### config.mk
export PLATFORM = ihp-sg13g2
export DESIGN_NAME = ifetch_unit_flat
export DESIGN_NICKNAME = d
export VERILOG_FILES = /design/src/rtl/ifetch_unit_if.sv /design/src/rtl/ifetch_unit.sv /design/src/flat_wrapper.sv
export SDC_FILE = /design/constraint.sdc
export NUM_CORES = 1
export LEC_CHECK = 0
export BUFFER_PORTS_ARGS = -buffer_cell sg13g2_buf_2
export CAP_MARGIN = 25
export CORE_ASPECT_RATIO = 1.25
export CORE_MARGIN = 20
export CORE_UTILIZATION = 39
export CTS_BUF_LIST = sg13g2_buf_4
export DETAILED_ROUTE_END_ITERATION = 8
export GPL_TIMING_DRIVEN = 0
export PLACE_DENSITY = 0.68
export SLEW_MARGIN = 20
export SYNTH_ARGS = -nofsm -noshare
export SYNTH_HDL_FRONTEND = slang
export SYNTH_SLANG_ARGS = --single-unit
### constraint.sdc
create_clock -name clk -period 1.3 [get_ports clk]
set_input_delay 0.065 -clock clk [delete_from_list [all_inputs] [get_ports clk]]
set_output_delay 0.065 -clock clk [all_outputs]
set_load 0.02 [all_outputs]
### src/rtl/ifetch_unit_if.sv
// Fetch-side signal bundle: PC register hookup, I-memory request/response and decode handshake.
// master is the fetch unit's view; slave is the view of the surrounding PC/memory/decode logic.
interface ifetch_unit_if #(
    parameter int unsigned XLEN = 32
);
    logic [XLEN-1:0] pc_now;
    logic            pc_reg_en;
    logic            redirect;
    logic            imem_req_valid;
    logic            imem_req_ready;
    logic [XLEN-1:0] imem_addr;
    logic            imem_rsp_valid;
    logic [XLEN-1:0] imem_rsp_data;
    logic            inst_valid;
    logic            inst_ready;
    logic [XLEN-1:0] inst_data;
    logic [XLEN-1:0] inst_pc;
    logic            inst_fault;

    modport master (
        input  pc_now, redirect, imem_req_ready, imem_rsp_valid, imem_rsp_data, inst_ready,
        output pc_reg_en, imem_req_valid, imem_addr, inst_valid, inst_data, inst_pc, inst_fault
    );

    modport slave (
        output pc_now, redirect, imem_req_ready, imem_rsp_valid, imem_rsp_data, inst_ready,
        input  pc_reg_en, imem_req_valid, imem_addr, inst_valid, inst_data, inst_pc, inst_fault
    );
endinterface

### src/rtl/ifetch_unit.sv
// Instruction fetch unit: credit-limited in-order I-memory reads from pc_now, buffered for decode.
// Define IFETCH_MISALIGN_CHK_EN to turn misaligned fetch addresses into fault entries.
module ifetch_unit #(
    parameter int unsigned XLEN       = 32,
    parameter int unsigned FIFO_DEPTH = 2
) (
    input logic           clk,
    input logic           rst,
    ifetch_unit_if.master bus
);
    localparam int unsigned AW = $clog2(FIFO_DEPTH);
    localparam int unsigned CW = AW + 1;
    localparam logic [CW:0] DEPTH_W = FIFO_DEPTH[CW:0];

    logic [XLEN-1:0] fifo_data [FIFO_DEPTH];
    logic [XLEN-1:0] fifo_pc   [FIFO_DEPTH];
    logic [XLEN-1:0] pend_pc   [FIFO_DEPTH];
    logic [AW-1:0]   fifo_wr_q, fifo_rd_q, pend_wr_q, pend_rd_q;
    logic [CW-1:0]   fifo_cnt_q, outstanding_q, drop_q;
    logic [CW:0]     in_use;
    logic            credit, blocked, fault_push, req_valid, fire;
    logic            rsp_keep, rsp_drop, push, pop, inst_valid;
    logic [XLEN-1:0] push_data, push_pc;

    // Credits cover both in-flight requests and buffered words, so a response always has a slot.
    assign in_use     = {1'b0, outstanding_q} + {1'b0, fifo_cnt_q};
    assign credit     = in_use < DEPTH_W;
    assign req_valid  = rst & ~bus.redirect & credit & ~blocked;
    assign fire       = req_valid & bus.imem_req_ready;
    assign rsp_keep   = bus.imem_rsp_valid & (drop_q == '0);
    assign rsp_drop   = bus.imem_rsp_valid & (drop_q != '0);
    assign push       = rsp_keep | fault_push;
    assign inst_valid = fifo_cnt_q != '0;
    assign pop        = inst_valid & bus.inst_ready;
    assign push_data  = fault_push ? '0 : bus.imem_rsp_data;
    assign push_pc    = fault_push ? bus.pc_now : pend_pc[pend_rd_q];

    assign bus.imem_req_valid = req_valid;
    assign bus.imem_addr      = bus.pc_now;
    assign bus.pc_reg_en      = fire | (rst & bus.redirect);
    assign bus.inst_valid     = inst_valid;
    assign bus.inst_data      = inst_valid ? fifo_data[fifo_rd_q] : '0;
    assign bus.inst_pc        = inst_valid ? fifo_pc[fifo_rd_q] : '0;

`ifdef IFETCH_MISALIGN_CHK_EN
    logic stall_q;
    logic misalign;
    logic fifo_flt [FIFO_DEPTH];

    assign misalign = bus.pc_now[1:0] != 2'b00;
    assign blocked  = misalign | stall_q;
    // Fault waits until every live request has returned so it lands in program order.
    assign fault_push = misalign & ~stall_q & credit & ~bus.redirect &
                        (outstanding_q == drop_q);
    assign bus.inst_fault = inst_valid & fifo_flt[fifo_rd_q];

    always_ff @(posedge clk or negedge rst) begin
        if (!rst) begin
            stall_q <= 1'b0;
        end else if (bus.redirect) begin
            stall_q <= 1'b0;
        end else if (fault_push) begin
            stall_q <= 1'b1;
        end
    end

    always_ff @(posedge clk or negedge rst) begin
        if (!rst) begin
            for (int i = 0; i < int'(FIFO_DEPTH); i++) begin
                fifo_flt[i] <= 1'b0;
            end
        end else if (push && !bus.redirect) begin
            fifo_flt[fifo_wr_q] <= fault_push;
        end
    end
`else
    assign blocked        = 1'b0;
    assign fault_push     = 1'b0;
    assign bus.inst_fault = 1'b0;
`endif

    always_ff @(posedge clk or negedge rst) begin
        if (!rst) begin
            for (int i = 0; i < int'(FIFO_DEPTH); i++) begin
                fifo_data[i] <= '0;
                fifo_pc[i]   <= '0;
            end
            fifo_wr_q  <= '0;
            fifo_rd_q  <= '0;
            fifo_cnt_q <= '0;
        end else if (bus.redirect) begin
            // A same-cycle pop was already seen by decode; flushing the rest covers it.
            fifo_wr_q  <= '0;
            fifo_rd_q  <= '0;
            fifo_cnt_q <= '0;
        end else begin
            if (push) begin
                fifo_data[fifo_wr_q] <= push_data;
                fifo_pc[fifo_wr_q]   <= push_pc;
                fifo_wr_q            <= fifo_wr_q + 1'b1;
            end
            if (pop) begin
                fifo_rd_q <= fifo_rd_q + 1'b1;
            end
            fifo_cnt_q <= fifo_cnt_q + CW'(push) - CW'(pop);
        end
    end

    always_ff @(posedge clk or negedge rst) begin
        if (!rst) begin
            for (int i = 0; i < int'(FIFO_DEPTH); i++) begin
                pend_pc[i] <= '0;
            end
            pend_wr_q <= '0;
            pend_rd_q <= '0;
        end else if (bus.redirect) begin
            pend_wr_q <= '0;
            pend_rd_q <= '0;
        end else begin
            if (fire) begin
                pend_pc[pend_wr_q] <= bus.pc_now;
                pend_wr_q          <= pend_wr_q + 1'b1;
            end
            if (rsp_keep) begin
                pend_rd_q <= pend_rd_q + 1'b1;
            end
        end
    end

    always_ff @(posedge clk or negedge rst) begin
        if (!rst) begin
            outstanding_q <= '0;
            drop_q        <= '0;
        end else if (bus.redirect) begin
            // Whatever is still in flight after this cycle belongs to the squashed path.
            outstanding_q <= outstanding_q - CW'(bus.imem_rsp_valid);
            drop_q        <= outstanding_q - CW'(bus.imem_rsp_valid);
        end else begin
            outstanding_q <= outstanding_q + CW'(fire) - CW'(bus.imem_rsp_valid);
            drop_q        <= drop_q - CW'(rsp_drop);
        end
    end
endmodule

### src/flat_wrapper.sv
// flat-port wrapper written by rule: the top's interface ports become plain ports
module ifetch_unit_flat 
#(
    parameter int unsigned XLEN       = 32,
    parameter int unsigned FIFO_DEPTH = 2
)
  (clk, rst, bus_pc_now, bus_redirect, bus_imem_req_ready, bus_imem_rsp_valid, bus_imem_rsp_data, bus_inst_ready, bus_pc_reg_en, bus_imem_req_valid, bus_imem_addr, bus_inst_valid, bus_inst_data, bus_inst_pc, bus_inst_fault);
  ifetch_unit_if #(.XLEN(XLEN)) bus_i ();
  input logic clk;
  input logic rst;
  input wire logic [$bits(bus_i.pc_now)-1:0] bus_pc_now;
  input wire logic [$bits(bus_i.redirect)-1:0] bus_redirect;
  input wire logic [$bits(bus_i.imem_req_ready)-1:0] bus_imem_req_ready;
  input wire logic [$bits(bus_i.imem_rsp_valid)-1:0] bus_imem_rsp_valid;
  input wire logic [$bits(bus_i.imem_rsp_data)-1:0] bus_imem_rsp_data;
  input wire logic [$bits(bus_i.inst_ready)-1:0] bus_inst_ready;
  output wire logic [$bits(bus_i.pc_reg_en)-1:0] bus_pc_reg_en;
  output wire logic [$bits(bus_i.imem_req_valid)-1:0] bus_imem_req_valid;
  output wire logic [$bits(bus_i.imem_addr)-1:0] bus_imem_addr;
  output wire logic [$bits(bus_i.inst_valid)-1:0] bus_inst_valid;
  output wire logic [$bits(bus_i.inst_data)-1:0] bus_inst_data;
  output wire logic [$bits(bus_i.inst_pc)-1:0] bus_inst_pc;
  output wire logic [$bits(bus_i.inst_fault)-1:0] bus_inst_fault;
  assign bus_i.pc_now = bus_pc_now;
  assign bus_i.redirect = bus_redirect;
  assign bus_i.imem_req_ready = bus_imem_req_ready;
  assign bus_i.imem_rsp_valid = bus_imem_rsp_valid;
  assign bus_i.imem_rsp_data = bus_imem_rsp_data;
  assign bus_i.inst_ready = bus_inst_ready;
  assign bus_pc_reg_en = bus_i.pc_reg_en;
  assign bus_imem_req_valid = bus_i.imem_req_valid;
  assign bus_imem_addr = bus_i.imem_addr;
  assign bus_inst_valid = bus_i.inst_valid;
  assign bus_inst_data = bus_i.inst_data;
  assign bus_inst_pc = bus_i.inst_pc;
  assign bus_inst_fault = bus_i.inst_fault;
  ifetch_unit #(.XLEN(XLEN), .FIFO_DEPTH(FIFO_DEPTH)) u_core (.clk(clk), .rst(rst), .bus(bus_i));
endmodule
==> results.yml, run 1 <==
floorplan:
  core-area_sq_mm: 0.0431
  rows: 61
  io_pins: 170
  start_util: 0.397
  die-area_sq_mm: 0.0623
  die_w_um: 227
  dieHeight_um: 274
  nWellTaps: 0
global_routing:
  overflow: 0
  grtUsageTotal: 0.0769
  grt_pass1_wl_um: 54000
  grt_max_degree: 9
  grt_pass1_vias: 7129
  antenna_found_initial: 0
clock_tree:
  clock_path_buffers: 3
  cts_tree: "done"
  numCtsBuffers: 43
  clock_latency_ns: 0.38
  clk_pin_slew_ns: 0.05
  clockRootBuffer: "buf_4"
  cts_sinks: 202
  htreeDepth: 3
power:
  irDropWorstVdd_mv: 16.6
  p_switching_w: 0.00474
  p_leak_nw: 1460
  pwr-share-clk: 0.132
  fin_total_pwr_w: 0.0222
  p_seq_frac: 0.595
  swShare: 0.213
  comb_power_share: 0.273
  power_density_mw_per_mm2: 941
  internal_power_w: 0.0175
worst_setup_path:
  crit_buf_inv: 5
  critical_path.top_delay_family: "buffers and inverters"
  start_kind: "flop"
  cp-end-kind: "output port"
  r2r_end: "u_core.fifo_pc[10]"
  slowest_stage: "dfrbpq_2"
  path_cells: "buf_8, buf_16, buf_16, buf_16, nand2b_1, a21oi_2, buf_8"
  r2r_start: "u_core.drop_q[0]"
  cp_common_cell: "buf_16"
  cp_data_required_time_ns: 1.24
  critPathArrivalTime_ns: 1.23
  cpPeakStageDelay_ns: 0.20
  rrSetupSlack_ns: 0.08
  reg2regPathDepth: 8
  criticalPathCategory: "flop to output port"
  cp_max_fo: 8
timing:
  fin_crit_sh: 0.999
  slew_violations: 0
  max_freq_mhz: 770
  max-slew-margin-rel: 0.893
  finalSetupViolCount: 0
  rsz0062_at_grt: "yes"
  layout_min_cycle_time_ns: 1.30
  drv_fanout: 0
  tns_ns: 0
  worstMarginPinSlew_ns: 0.269
  hold_viol: 0
  fin_skew_ns: 0.0177
cells_and_area:
  post-route-cell-area_sq_mm: 0.0236
  area_delta_synth_final_pct: 37.9
  fillers: 2178
  antennaDiodeCount: 0
  multi_input_area_sq_mm: 0.00654
  regArea_sq_mm: 0.00990
  nNetsFinal: 1202
  drive_gt1_frac: 0.346
  fin_util: 0.548
flow_run:
  maxCapViolCount: 0
routing:
  drt-pass1-iter-count: 4
  wl_metal3_um: 15600
  wl_metal4_um: 572
  num_vias: 6483
  ant_nets: 0
  viasPerCell: 5.64
  routed_wl_um: 37500
  post_drt_wl_per_cell_um: 32.6
  drt-initial-drc-count: 246
  drc: 0
  wl_metal2_um: 21300
synth:
  synth_top_area_frac: 0.579
  ys.flop_type: "dfrbpq_1"
  synth_top_area_cell: "dfrbpq_1"
  ys_ff_latch: 202
  synth.most_common_cell: "mux2_1"
  ys_seq_area_frac: 0.579
  synth_common_cells: "224 x mux2_1, 202 x dfrbpq_1, 68 x nand2b_1, 67 x a21oi_1, 67 x nand2_1"
  syn_area_sq_mm: 0.0171
  syn_nets: 828
  synth_cell_types: 26
  syn_area_per_cell_sq_um: 22.6
  syn_inst: 758
  synthTopCellsByArea: "dfrbpq_1 58%, mux2_1 24%, nand2b_1 3.6%"
  yosys_warnings: 1
place:
  place.gp.congestion: 0.529
  place_area_sq_mm: 0.0192
  hpwl_um: 27400
  portBuffers: 168
outcome:
  status: "finished clean"
hold_path:
  hp-class: "input port to asynchronous set/reset pin"
## power groups by stage
stage / clock network [W] / registers [W] / logic (W)
finish: 0.00293 / 0.0132 / 0.00606
global route: 0.00320 / 0.0134 / 0.00652
CTS: 0.00296 / 0.0132 / 0.00560
detailed placement: 0 / 0.0133 / 0.00469
global placement: 0 / 0.0133 / 0.00443
floorplan: 0 / 0.0130 / 0.00350
## metrics by stage
step                      setup slack (ns)  hold slack (ns)  cells
after floorplan                      0.220            0.162    758
after global placement               -2.23            0.263    926
after detailed placement             -1.36            0.266   1006
after CTS                          -0.0302           0.0335   1142
after global routing               -0.0954           0.0193   1150
final                             0.000914           0.0508   1150
## flip-flops by register name, indices dropped and copies added (netlist names)
register and flops:
u_core.drop_q 2, u_core.fifo_cnt_q 2, u_core.fifo_data 64, u_core.fifo_pc 64
u_core.fifo_rd_q 1, u_core.fifo_wr_q 1, u_core.outstanding_q 2, u_core.pend_pc 64
u_core.pend_rd_q 1, u_core.pend_wr_q 1
## area by class of cell
| cell class | instances | area share |
|---|---|---|
| Buffer | 80 | 0.0578 |
| Clock buffer | 49 | 0.0302 |
| Clock inverter | 14 | 0.00362 |
| Inverter | 8 | 0.00185 |
| Multi-Input combinational cell | 464 | 0.278 |
| Sequential cell | 202 | 0.420 |
| Tie cell | 1 | 0.000308 |
| Timing Repair Buffer | 332 | 0.209 |
## how the worst max path moves through the flow
| stage | startpoint | endpoint | slack [ns] | depth (start not counted) |
|---|---|---|---|---|
| after floorplan | u_core.fifo_cnt_q[0] | u_core.pend_pc[10] | 0.22 | 7 |
| after global placement | rst | u_core.pend_pc[4] | -2.23 | 7 |
| after detailed placement | rst | u_core.pend_pc[4] | -1.36 | 13 |
| after CTS | u_core.fifo_rd_q | bus_inst_pc[29] | -0.03 | 7 |
| after global routing | u_core.fifo_rd_q | bus_inst_data[23] | -0.1 | 7 |
| final | u_core.fifo_rd_q | bus_inst_data[22] | 0.0009 | 7 |
## cells by family (layout without fill, tap and decap cells)
logic type | after synthesis | in the layout | synth area share
and+or+nand+nor | 159 | 159 | 0.0784
DFF | 202 | 202 | 0.579
other | 1 | 1 | 0.000425
buffers and inverters | 91 | 483 | 0.0587
xor gates and xnor gates | 6 | 6 | 0.00509
AOI/OAI and AO/OA | 75 | 75 | 0.0408
muxes | 224 | 224 | 0.238
## worst register-to-register path: stages, from the launching register on
cell and delay, ns:
dfrbpq_1 0.18, nand2b_1 0.09, or2_1 0.13, nor3_2 0.10, buf_8 0.11, buf_8 0.11, buf_8 0.10, buf_4 0.13
mux2_1 0.17
## per-layer routing
layer,share of wire,global-route usage
Metal4,0.015,0.00347
Metal3,0.42,0.117
Metal2,0.57,0.195
Metal5,0,0
## cells in the final DEF (no fill, tap or decap), types with 3 or more instances in the layout
cell           synthesis  layout
a21o_1                 3       3
a21oi_1               67      16
a21oi_2                1      52
buf_1                 60      82
buf_16                 0      18
buf_2                  0     127
buf_4                  2      66
buf_8                 21     100
dfrbpq_1             202     198
dfrbpq_2               0       4
dlygate4sd3_1          0      68
inv_1                  8      17
inv_2                  0       5
mux2_1               224     224
nand2_1               67      48
nand2_2                0      19
nand2b_1              68      68
nor2_1                 9       7
nor2_2                 2       4
o21ai_1                4       4
xnor2_1                5       5
## what timing repair did
item                                    CTS  global route
pin swaps                                33            25
hold buffers                             68             0
hold endpoints to repair                134             0
setup buffers                             9             9
endpoints found under the setup margin  257           167
gates resized for setup                 218            98
Note: power is estimated with default switching activity, not from simulation.
==> run 2, diff against run 1 <==
--- a/config.mk
+++ b/config.mk
@@ -5,15 +5,15 @@
 export SDC_FILE = /design/constraint.sdc
 export NUM_CORES = 1
 export LEC_CHECK = 0
-export BUFFER_PORTS_ARGS = -buffer_cell sg13g2_buf_2
 export CAP_MARGIN = 25
 export CORE_ASPECT_RATIO = 1.25
 export CORE_MARGIN = 20
 export CORE_UTILIZATION = 39
 export CTS_BUF_LIST = sg13g2_buf_4
 export DETAILED_ROUTE_END_ITERATION = 8
+export DONT_BUFFER_PORTS = 1
 export GPL_TIMING_DRIVEN = 0
-export PLACE_DENSITY = 0.68
+export PLACE_DENSITY = 0.63
 export SLEW_MARGIN = 20
 export SYNTH_ARGS = -nofsm -noshare
 export SYNTH_HDL_FRONTEND = slang
==> run 2 against run 1 <==
Non-clock buffer count fell by 207. Cell area decreased by 10%. Largest power group unchanged. Utilization shrank 5.7 points. Global-route usage fell by 0.43 points. Die area did not move. Sequential cell count unchanged. Clock power is 2% higher. The run now ends with hold timing unresolved. Combinational power is 12% lower. Critical path depth fell by 1. First-iteration DRC count is the same.
==> results.yml, run 2 (synthesized netlist as in run 1, its figures left out) <==
outcome:
  status: "complete, but fails checks"
  violations: "hold timing"
timing:
  max-slew-margin-rel: 0.881
  tns_ns: 0
  setup_ws_ns: 0.0462
  worstMarginPinSlew_ns: 0.297
  finalSetupViolCount: 0
  hold_viol: 196
  fin_skew_ns: 0.0117
  fin_hold_ws_ns: -0.158
  slew_violations: 0
  max_freq_mhz: 798
  rsz0062_at_grt: "yes"
  drv_fanout: 0
  layout_min_cycle_time_ns: 1.25
  fin_crit_sh: 0.964
floorplan:
  nWellTaps: 0
  rows: 61
  die-area_sq_mm: 0.0623
  io_pins: 170
  core-area_sq_mm: 0.0431
  start_util: 0.397
  die_w_um: 227
  dieHeight_um: 274
worst_setup_path:
  slowest_stage: "dfrbpq_2"
  r2r_start: "u_core.drop_q[0]"
  r2r_end: "u_core.fifo_data[22]"
  cpPeakStageDelay_ns: 0.22
  start_kind: "flop"
  critPathArrivalTime_ns: 1.19
  path_cells: "buf_8, buf_16, buf_8, buf_16, nand2b_1, a21oi_2"
  rrSetupSlack_ns: 0.09
  crit_path_end: "bus_inst_pc[10]"
  cp_max_fo: 8
  criticalPathCategory: "flop to output port"
  cp_data_required_time_ns: 1.24
  cp-end-kind: "output port"
  reg2regPathDepth: 8
  startpoint: "u_core.fifo_rd_q"
routing:
  drt-pass1-iter-count: 4
  post_drt_wl_per_cell_um: 36.7
  routed_wl_um: 34700
  num_vias: 5725
  drt-initial-drc-count: 246
  ant_nets: 0
  drc: 0
  viasPerCell: 6.05
global_routing:
  grt_pass1_wl_um: 50600
  grt_max_degree: 201
  grt_pass1_vias: 6376
  grtUsageTotal: 0.0726
  overflow: 0
  antenna_found_initial: 0
cells_and_area:
  multi_input_area_sq_mm: 0.00656
  fillers: 2318
  reg.largest.list: "u_core.fifo_data: 64 flops, u_core.fifo_pc: 64 flops, u_core.pend_pc: 64 flops"
  fin_util: 0.490
  area_delta_synth_final_pct: 23.4
  drive_gt1_frac: 0.233
  nNetsFinal: 996
  antennaDiodeCount: 0
  regArea_sq_mm: 0.00990
  final_cell_mix: "224 x mux2_1, 200 x dfrbpq_1, 70 x dlygate4sd3_1"
  layout_commonest_cell: "mux2_1"
  finalNonFillerCells: 946
flow_run:
  maxCapViolCount: 0
clock_tree:
  clock_latency_ns: 0.38
  clockRootBuffer: "buf_4"
  clock_path_buffers: 3
  cts_tree: "done"
  numCtsBuffers: 44
  htreeDepth: 3
  clk_pin_slew_ns: 0.05
  cts_sinks: 202
power:
  irDropWorstVdd_mv: 20.0
  p_leak_nw: 1560
  fin_total_pwr_w: 0.0215
  power_density_mw_per_mm2: 1020
place:
  hpwl_um: 25000
  portBuffers: 0
  dp_cells: 803
  place_ws_ns: -0.688
  place.gp.congestion: 0.524
hold_path:
  hp-class: "input port to asynchronous set/reset pin"
-- run 2: changes by cell type in the layout (fill, tap and decap cells not counted), moves of 3 or more --
| cell | delta |
|---|---|
| buf_2 | -122 |
| buf_8 | -39 |
| a21oi_1 | -11 |
| nand2_1 | +12 |
| buf_1 | -34 |
| nand2_2 | -12 |
| buf_4 | -12 |
| inv_1 | +3 |
| a21oi_2 | +11 |
-- run 2: stage by stage --
stage | hold slack (ns) | instance area [sq um]
3_3_place_gp | 0.195 | 17100
4_1_cts | 0.0290 | 20500
2_1_floorplan | 0.162 | 17100
3_5_place_dp | 0.196 | 17400
5_1_grt | 0.0209 | 21100
6_report | -0.158 | 21100
-- run 2: worst max-delay path: cells and delay by family, from the launching register on --
kind | cells | cell delay (ns)
buf+inv | 4 | 0.33
flops | 1 | 0.22
compound gates | 1 | 0.18
simple gates | 1 | 0.09
-- run 2: worst min path at each step --
stage / start / endpoint / slack [ns] / depth (start not counted)
after floorplan: rst / u_core.drop_q[0] / 0.16 / 0
after global placement: bus_pc_now[17] / u_core.pend_pc[17] / 0.20 / 1
after detailed placement: bus_pc_now[9] / u_core.pend_pc[9] / 0.20 / 1
after CTS: rst / u_core.drop_q[0] / 0.03 / 0
after global routing: rst / u_core.fifo_data[26] / 0.02 / 0
final: rst / u_core.fifo_data[26] / -0.16 / 0
-- run 2: area by class of cell --
cell class / count / area share
Buffer: 81 / 0.0610
Clock buffer: 49 / 0.0337
Clock inverter: 17 / 0.00516
Inverter: 8 / 0.00206
Multi-Input combinational cell: 464 / 0.311
Sequential cell: 202 / 0.469
Tie cell: 1 / 0.000344
Timing Repair Buffer: 124 / 0.118
-- run 2: what timing repair did --
action	CTS	global route
setup buffers	3	6
hold buffers	70	0
pin swaps	19	32
setup endpoints to repair	234	189
resized for setup	204	55
endpoints found under the hold margin	145	0
-- run 2: metal layers --
metal   part of all wire  vias to the layer above  GRT usage  wire length, um
Metal5                 0                        -          0                0
Metal1                 -                     3090          -                -
Metal3              0.44                       50      0.115            15200
Metal4             0.011                        0   0.000208              394
Metal2              0.55                     2585      0.182            19100
-- run 2: where the power goes --
group          internal, W  switching (W)
clock network      0.00144        0.00155
logic              0.00326        0.00207
registers           0.0122       0.000900
total               0.0169        0.00452
==> run 3, diff against run 2 <==
--- a/config.mk
+++ b/config.mk
@@ -13,6 +13,7 @@
 export DETAILED_ROUTE_END_ITERATION = 8
 export DONT_BUFFER_PORTS = 1
 export GPL_TIMING_DRIVEN = 0
+export MAX_ROUTING_LAYER = Metal4
 export PLACE_DENSITY = 0.63
 export SLEW_MARGIN = 20
 export SYNTH_ARGS = -nofsm -noshare
==> run 3 against run 2 <==
Critical endpoint is now bus_inst_pc[29]. The run still ends with hold timing unresolved. Power about the same. Sequential cell count unchanged. Non-clock buffer count is the same. Critical path type unchanged. Sequential share of layout area hardly changed.
==> results.yml, run 3 (synthesized netlist as in run 1, its figures left out) <==
outcome:
  status: "complete, but fails checks"
  violations: "hold timing"
timing:
  drv_fanout: 0
  fin_crit_sh: 0.959
  fin_hold_ws_ns: -0.159
  finalSetupViolCount: 0
  rsz0062_at_grt: "yes"
  hold_viol: 196
  worstMarginPinSlew_ns: 0.304
  fin_skew_ns: 0.0134
  max-slew-margin-rel: 0.879
  slew_violations: 0
  layout_min_cycle_time_ns: 1.25
  max_freq_mhz: 802
routing:
  wl_metal3_um: 15100
  post_drt_wl_per_cell_um: 36.8
  num_vias: 5715
  wl_metal4_um: 197
  ant_nets: 0
  drc: 0
  routed_wl_um: 34800
  wl_metal2_um: 19600
  drt-pass1-iter-count: 4
  drt-initial-drc-count: 207
  viasPerCell: 6.04
floorplan:
  nWellTaps: 0
  core-area_sq_mm: 0.0431
  io_pins: 170
  die_w_um: 227
  die-area_sq_mm: 0.0623
  dieHeight_um: 274
  start_util: 0.397
  rows: 61
clock_tree:
  clockRootBuffer: "buf_4"
  cts_tree: "done"
  cts_sinks: 202
  clk_pin_slew_ns: 0.05
  clock_path_buffers: 3
  clock_latency_ns: 0.37
  htreeDepth: 3
  numCtsBuffers: 44
cells_and_area:
  regArea_sq_mm: 0.00990
  fillers: 2323
  antennaDiodeCount: 0
  final_cell_mix: "224 x mux2_1, 200 x dfrbpq_1, 70 x dlygate4sd3_1"
  layout_commonest_cell: "mux2_1"
  drive_gt1_frac: 0.239
  reg.largest.list: "u_core.fifo_data: 64 flops, u_core.fifo_pc: 64 flops, u_core.pend_pc: 64 flops"
  area_delta_synth_final_pct: 23.6
  nNetsFinal: 996
  fin_util: 0.491
  multi_input_area_sq_mm: 0.00658
worst_setup_path:
  cp-end-kind: "output port"
  cp_max_fo: 8
  start_kind: "flop"
  cp_data_required_time_ns: 1.24
  critPathArrivalTime_ns: 1.18
  criticalPathCategory: "flop to output port"
flow_run:
  maxCapViolCount: 0
global_routing:
  grtUsageTotal: 0.100
  grt_max_degree: 201
  antenna_found_initial: 0
  grt_pass1_vias: 6385
  overflow: 0
  grt_pass1_wl_um: 50600
place:
  portBuffers: 0
  place.gp.congestion: 0.651
  hpwl_um: 25000
hold_path:
  hp-class: "input port to asynchronous set/reset pin"
power:
  irDropWorstVdd_mv: 20.0
  power_density_mw_per_mm2: 1020
  p_leak_nw: 1560
## run 3: cell types whose count changed in the layout (fill, tap and decap cells not counted)
| cell | before | now |
|---|---|---|
| nand2_1 | 60 | 54 |
| nand2_2 | 7 | 13 |
## run 3: per-stage QoR
step / setup slack (ns) / total power [W] / std cells / setup TNS [ns] / area, sq um
finish: 0.0532 / 0.0215 / 946 / 0 / 21100
global route: -0.0571 / 0.0224 / 946 / -1.35 / 21100
CTS: -0.00670 / 0.0213 / 941 / -0.0204 / 20500
detailed placement: -0.688 / 0.0175 / 803 / -87.25 / 17400
global placement: -0.103 / 0.0173 / 758 / -3.77 / 17100
floorplan: 0.220 / 0.0165 / 758 / 0 / 17100
## run 3: worst paths after layout
kind / startpoint / endpoint / slack [ns] / cells past startpoint
min in group clk: rst / u_core.outstanding_q[1] / 0.09 / 3
setup reg to reg: u_core.drop_q[0] / u_core.fifo_data[22] / 0.09 / 8
hold reg to reg: u_core.pend_pc[49] / u_core.pend_pc[49] / 0.32 / 1
setup / recovery: u_core.fifo_rd_q / bus_inst_pc[29] / 0.05 / 6
hold / removal: rst / u_core.fifo_data[26] / -0.16 / 0
max in group asynchronous: rst / u_core.outstanding_q[0] / 0.93 / 1
## run 3: metal layers
layer   GRT usage  vias to the layer above  part of all wire
Metal5          -                        -                 0
Metal2      0.184                     2580              0.56
Metal4          0                        0            0.0057
Metal3      0.114                       41              0.43
Metal1          -                     3094                 -
## run 3: timing repair
item                                    CTS  global route
gates resized for setup                 204            61
hold buffers                             70             0
endpoints found under the setup margin  234           188
pin swaps                                19            38
setup buffers                             3             6
hold endpoints to repair                145             0
## run 3: layout make-up
type                            count  area share
Buffer                             81      0.0609
Clock buffer                       49      0.0337
Clock inverter                     17     0.00515
Inverter                            8     0.00206
Multi-Input combinational cell    464       0.312
Sequential cell                   202       0.469
Tie cell                            1    0.000344
Timing Repair Buffer              124       0.118
## run 3: power by group
part | switching [W] | internal (W) | total, W
Combinational | 0.00209 | 0.00326 | 0.00535
Clock | 0.00155 | 0.00144 | 0.00299
Sequential | 0.000903 | 0.0122 | 0.0131
## run 3: critical path, stage by stage (launching register included)
cell and delay, ns:
dfrbpq_2 0.22, buf_8 0.09, buf_16 0.08, buf_4 0.10
buf_8 0.09, nand2_2 0.05, a21oi_2 0.16
